<file path="src/rtl/branch_target_buffer.sv">
// branch_target_buffer: direct-mapped BTB with per-entry saturating direction counters.
// Zero-latency fetch lookup, resolve-stage update, saturating hit/mispredict statistics.
module branch_target_buffer #(
   parameter int WORD_W  = 32,
   parameter int ENTRIES = 16,
   parameter int CTR_W   = 2,
   parameter int CNT_W   = 16
) (
   input  logic              CLK,
   input  logic              nRST,
   input  logic              lookup_en,
   input  logic [WORD_W-1:0] fetch_pc,
   output logic              hit,
   output logic              pred_taken,
   output logic [WORD_W-1:0] pred_next_pc,
   input  logic              upd_en,
   input  logic [WORD_W-1:0] upd_pc,
   input  logic              upd_taken,
   input  logic [WORD_W-1:0] upd_target,
   input  logic              upd_jump,
   input  logic              upd_mispredict,
   input  logic              btb_flush,
   output logic [CNT_W-1:0]  hit_cnt,
   output logic [CNT_W-1:0]  mispred_cnt
);
   localparam int IDX_W = $clog2(ENTRIES);
   localparam int TAG_W = WORD_W - IDX_W - 2;
   localparam logic [CTR_W-1:0] CTR_MAX = {CTR_W{1'b1}};
   localparam logic [CTR_W-1:0] CTR_WNT = {1'b0, {(CTR_W-1){1'b1}}};
   localparam logic [CTR_W-1:0] CTR_WT  = {1'b1, {(CTR_W-1){1'b0}}};
   localparam logic [CNT_W-1:0] CNT_MAX = {CNT_W{1'b1}};

   // lookup_en and upd_en are valid-only qualifiers: there is no ready, every
   // presented lookup and update is accepted in the cycle it is valid.

   logic [ENTRIES-1:0] valid_q;
   logic [TAG_W-1:0]   tag_q    [ENTRIES];
   logic [WORD_W-1:0]  target_q [ENTRIES];
   logic [CTR_W-1:0]   ctr_q    [ENTRIES];

   logic [IDX_W-1:0] f_idx, u_idx;
   logic [TAG_W-1:0] f_tag, u_tag;
   logic             u_match;
   logic [CTR_W-1:0] u_ctr;
   logic             unused_pc_lsbs;

   assign f_idx = fetch_pc[IDX_W+1:2];
   assign f_tag = fetch_pc[WORD_W-1:IDX_W+2];
   assign u_idx = upd_pc[IDX_W+1:2];
   assign u_tag = upd_pc[WORD_W-1:IDX_W+2];
   assign unused_pc_lsbs = ^{fetch_pc[1:0], upd_pc[1:0]};

   // Lookup reads the registered state only, so a same-cycle update is not bypassed.
   assign hit          = valid_q[f_idx] && (tag_q[f_idx] == f_tag);
   assign pred_taken   = hit && ctr_q[f_idx][CTR_W-1];
   assign pred_next_pc = pred_taken ? target_q[f_idx] : fetch_pc + WORD_W'(4);

   assign u_match = valid_q[u_idx] && (tag_q[u_idx] == u_tag);
   assign u_ctr   = ctr_q[u_idx];

   always_ff @(posedge CLK or negedge nRST) begin
      if (!nRST) begin
         valid_q <= '0;
         for (int i = 0; i < ENTRIES; i++) begin
            tag_q[i]    <= '0;
            target_q[i] <= '0;
            ctr_q[i]    <= CTR_WNT;
         end
      end else if (btb_flush) begin
         valid_q <= '0;
      end else if (upd_en) begin
         if (u_match) begin
            if (upd_jump) begin
               ctr_q[u_idx]    <= CTR_MAX;
               target_q[u_idx] <= upd_target;
            end else if (upd_taken) begin
               if (u_ctr != CTR_MAX) ctr_q[u_idx] <= u_ctr + CTR_W'(1);
               target_q[u_idx] <= upd_target;
            end else begin
               if (u_ctr != '0) ctr_q[u_idx] <= u_ctr - CTR_W'(1);
            end
         end else if (upd_taken || upd_jump) begin
            // Allocation replaces whatever entry aliases to this index.
            valid_q[u_idx]  <= 1'b1;
            tag_q[u_idx]    <= u_tag;
            target_q[u_idx] <= upd_target;
            ctr_q[u_idx]    <= upd_jump ? CTR_MAX : CTR_WT;
         end
      end
   end

   always_ff @(posedge CLK or negedge nRST) begin
      if (!nRST) begin
         hit_cnt     <= '0;
         mispred_cnt <= '0;
      end else begin
         if (lookup_en && hit && hit_cnt != CNT_MAX)
            hit_cnt <= hit_cnt + CNT_W'(1);
         // Mispredicts are counted even in a flush cycle that drops the update.
         if (upd_en && upd_mispredict && mispred_cnt != CNT_MAX)
            mispred_cnt <= mispred_cnt + CNT_W'(1);
      end
   end
endmodule

</file>
<file path="config.mk">
export PLATFORM = ihp-sg13g2
export DESIGN_NAME = branch_target_buffer
export DESIGN_NICKNAME = d
export VERILOG_FILES = /design/src/rtl/branch_target_buffer.sv
export SDC_FILE = /design/constraint.sdc
export NUM_CORES = 2
export LEC_CHECK = 0
export BUFFER_PORTS_ARGS = -buffer_cell sg13g2_buf_4
export CORE_ASPECT_RATIO = 1.75
export CORE_MARGIN = 20
export CORE_UTILIZATION = 40
export DETAILED_ROUTE_END_ITERATION = 8
export PLACE_DENSITY = 0.54
export SLEW_MARGIN = 10
export SYNTH_ARGS = -nofsm -noshare
export SYNTH_HDL_FRONTEND = slang
export SYNTH_SLANG_ARGS = --single-unit
</file>
<file path="constraint.sdc">
create_clock -name CLK -period 3.1 [get_ports CLK]
set_clock_uncertainty 0.2 [all_clocks]
set_input_delay 0.62 -clock CLK [delete_from_list [all_inputs] [get_ports CLK]]
set_output_delay 0.62 -clock CLK [all_outputs]
set_load 0.1 [all_outputs]
</file>
==> results.yml <==
status:
  run_status: "finished, violations left"
  violations: "max-fanout violations, negative setup slack"
synth:
  synth_top_area_share_pct: 51.98
  syn_nets: 3658
  synthCells: 3554
  synthTopCellsByArea: "dfrbpq_1, mux2_1, mux4_1"
  synth_seq_cells: 1008
  yosysTopAreaCell: "dfrbpq_1"
  synth-seq-area-share_pct: 51.98
  synth.distinct_cells: 35
  synth_area_um2: 95000
  syn_avg_cell_area_um2: 26.73
  yosysWarningCount: 1
drt:
  drt_iter0_drc: 2219
  via_per_inst: 7.704
  wirelength_um: 238100
  wl_metal3_um: 92330
  post_drt_wl_per_cell_um: 53.79
  postRouteAntennaNets: 0
  num_vias: 34098
  firstDrtPassIters: 5
  post-route-drc-count: 0
  wl_metal2_um: 136400
  wl_metal4_um: 9342
setup_path:
  r2r_slack_ns: 0.29
  endpoint_kind: "primary output"
  r2r_start: "tag_q[346]$_DFFE_PN0P_"
  endpoint: "pred_next_pc[29]"
  worstSetupStartpoint: "fetch_pc[2]"
  r2r_cells: 14
  startpoint_type: "primary input"
  r2r_end: "ctr_q[27]$_DFFE_PN0P_"
  crit_required_ns: 2.28
  arrival_ns: 2.98
  critPathKind: "primary input to primary output"
  path_max_fanout: 7
sta:
  worstMarginPinSlew_ns: 0.5417
  fin_crit_sh_pct: 122.5
  hold_viol: 0
  fin_ws_ns: -0.6982
  slew_viol_final: 0
  relSlewSlack_pct: 78.40
  fmax_mhz: 263.3
  min_period_ns: 3.798
  setup_viol: 45
  rsz0062_at_grt: "yes"
  drv_fanout: 1
cts:
  cts_tree: "built"
  path_clk_slew_ns: 0.02
  root_buffer: "buf_16"
  cts_sinks: 1008
  h-tree-depth: 5
  cts-buffers-inserted: 175
  clk_latency_ns: 0.43
  postCtsHoldBufs: 0
  max-clock-path-buffers: 4
power:
  vdd_ir_drop_max_mv: 5.170
  power.total_mw: 38.76
  pwr-share-comb_pct: 12.4
  power.leakage_nw: 8674
  seq_power_share_pct: 55.5
  p_per_area_nw_per_um2: 345.1
  swShare_pct: 18.41
  pwr-share-clk_pct: 32.1
  p_sw_mw: 7.136
  p_int_mw: 31.61
die:
  fp.coreArea_um2: 235200
  die_area_um2: 279600
  fp.dieW_um: 408.4
  initial_core_util_pct: 40.39
  fp.dieH_um: 684.7
  ios: 170
  std_cell_rows: 169
  tapCellCount: 0
cells_and_area:
  drive_gt1_share_pct: 17.62
  area_delta_synth_final_pct: 18.23
  num-fill-cells: 12451
  instances_no_fill: 4426
  n_antenna_cell: 0
  final_util_pct: 47.76
  nets: 4530
global_route:
  grt.total_usage_pct: 10.82
  grt_pass1_wl_um: 334600
  grt_pass1_vias: 36028
  overflow: 0
  grt_max_degree: 17
  antenna_found_initial: 2
placed_design:
  dp_hpwl_um: 186300
  place_inst: 4235
  port_buffers: 167
  gp_congestion: 0.4991
  dp_worst_setup_slack_ns: -1.132
min_path:
  hold_path_class: "flip-flop to flip-flop"
  hold_path_startpoint: "ctr_q[16]$_DFFE_PN1P_"
flow_run:
  max_cap_viol_count: 0
## cells in the mapped netlist
| library cell | instances |
|---|---|
| mux4_1 | 391 |
| buf_4 | 42 |
| buf_2 | 32 |
| o21ai_1 | 53 |
| a21oi_1 | 60 |
| mux2_1 | 1049 |
| a22oi_1 | 21 |
| nor2_2 | 3 |
| nor2_1 | 104 |
| xnor2_1 | 80 |
| a221oi_1 | 8 |
| or2_1 | 6 |
| nand2b_1 | 30 |
| dfrbpq_1 | 1008 |
| inv_1 | 38 |
| and4_1 | 3 |
| and3_2 | 1 |
| and2_1 | 30 |
| or4_1 | 6 |
| nor3_1 | 23 |
| and3_1 | 5 |
| nor4_1 | 6 |
| buf_16 | 13 |
| inv_2 | 4 |
| buf_1 | 272 |
| nand3b_1 | 1 |
| a21o_1 | 9 |
| nand2_1 | 58 |
| xor2_1 | 24 |
| nor4_2 | 4 |
| buf_8 | 69 |
| nand3_1 | 44 |
| or3_1 | 1 |
| nor2b_1 | 22 |
| nand4_1 | 34 |
## power groups by stage
stage	Sequential [mW]	Clock [mW]	Combinational (mW)
6_report	21.5	12.5	4.80
5_1_grt	21.7	13.0	5.11
4_1_cts	21.5	12.5	4.80
3_5_place_dp	21.6	0	4.73
3_3_place_gp	21.5	0	4.65
2_1_floorplan	21.3	0	3.19
## cells in the final DEF (no fill, tap or decap), types with 24 or more instances in the layout
| master | instances |
|---|---|
| mux4_1 | 391 |
| buf_8 | 150 |
| inv_1 | 38 |
| nand2b_1 | 30 |
| a21oi_1 | 36 |
| a21oi_2 | 24 |
| dfrbpq_1 | 1008 |
| buf_16 | 224 |
| nand3_1 | 44 |
| nand4_1 | 34 |
| xnor2_1 | 80 |
| buf_1 | 593 |
| mux2_1 | 1037 |
| o21ai_1 | 53 |
| buf_4 | 210 |
| xor2_1 | 24 |
| nand2_1 | 58 |
| buf_2 | 123 |
| and2_1 | 26 |
| nor2_1 | 84 |
## repair_timing
action	in CTS	in global routing
pin swaps	17	21
setup buffers	7	8
resized for setup	83	34
endpoints found under the setup margin	98	241
## layer usage
metal | part of all wire, % | track usage (%) | up-vias
Metal3 | 39 | 15.08 | 821
Metal4 | 3.9 | 0.7504 | 2
Metal2 | 57 | 28.78 | 17080
Metal1 | - | - | 16195
Metal5 | 0.00042 | 0 | -
## layout make-up
type / count / area [µm²] / share of cell area, %
Clock buffer: 177 / 8029 / 7.148
Sequential cell: 1008 / 49380 / 43.96
Multi-Input combinational cell: 2076 / 40540 / 36.09
Timing Repair Buffer: 1123 / 14140 / 12.59
Inverter: 42 / 235.9 / 0.2100
## logic make-up (layout without fill, tap and decap cells)
logic type / after synthesis / in the layout / synth area share (%)
xor+xnor: 104 / 104 / 1.589
mux: 1440 / 1440 / 35.72
flops: 1008 / 1008 / 51.98
buf+inv: 470 / 1342 / 5.607
simple gates: 381 / 381 / 3.547
compound gates: 151 / 151 / 1.561
## metrics by stage
step | instance area (µm²) | setup TNS [ns] | hold WS, ns
final | 112300 | -22.33 | 0.08536
after global routing | 112300 | -30.38 | 0.01826
after CTS | 111900 | -26.80 | 0.01573
after detailed placement | 103100 | -258.39 | 0.08306
after global placement | 103100 | -257.69 | 0.07873
after floorplan | 95460 | -0.8673 | 0.06115
## worst min-delay path by stage
stage	endpoint	slack (ns)	depth (start not counted)
finish	ctr_q[16]$_DFFE_PN1P_	0.09	2
global route	hit_cnt[15]$_DFFE_PN0P_	0.02	3
CTS	hit_cnt[15]$_DFFE_PN0P_	0.02	3
detailed placement	ctr_q[16]$_DFFE_PN1P_	0.08	2
global placement	ctr_q[30]$_DFFE_PN1P_	0.08	2
floorplan	ctr_q[16]$_DFFE_PN1P_	0.06	2
## worst max-delay path: stages
cell and delay (ns):
buf_16 0.06, buf_8 0.07, buf_8 0.09, mux4_1 0.23, mux2_1 0.15, mux2_2 0.19
xnor2_1 0.12, nand4_1 0.24, nor4_2 0.27, buf_2 0.14, nand3_1 0.20, buf_8 0.16
buf_16 0.09, buf_16 0.07, mux2_2 0.16, buf_16 0.10
## flip-flops by register name (all words and copies together), names as in the netlist
| signal | count |
|---|---|
| ctr_q | 32 |
| hit_cnt | 16 |
| mispred_cnt | 16 |
| tag_q | 416 |
| target_q | 512 |
| valid_q | 16 |
Power figures use the tool's default switching activity.
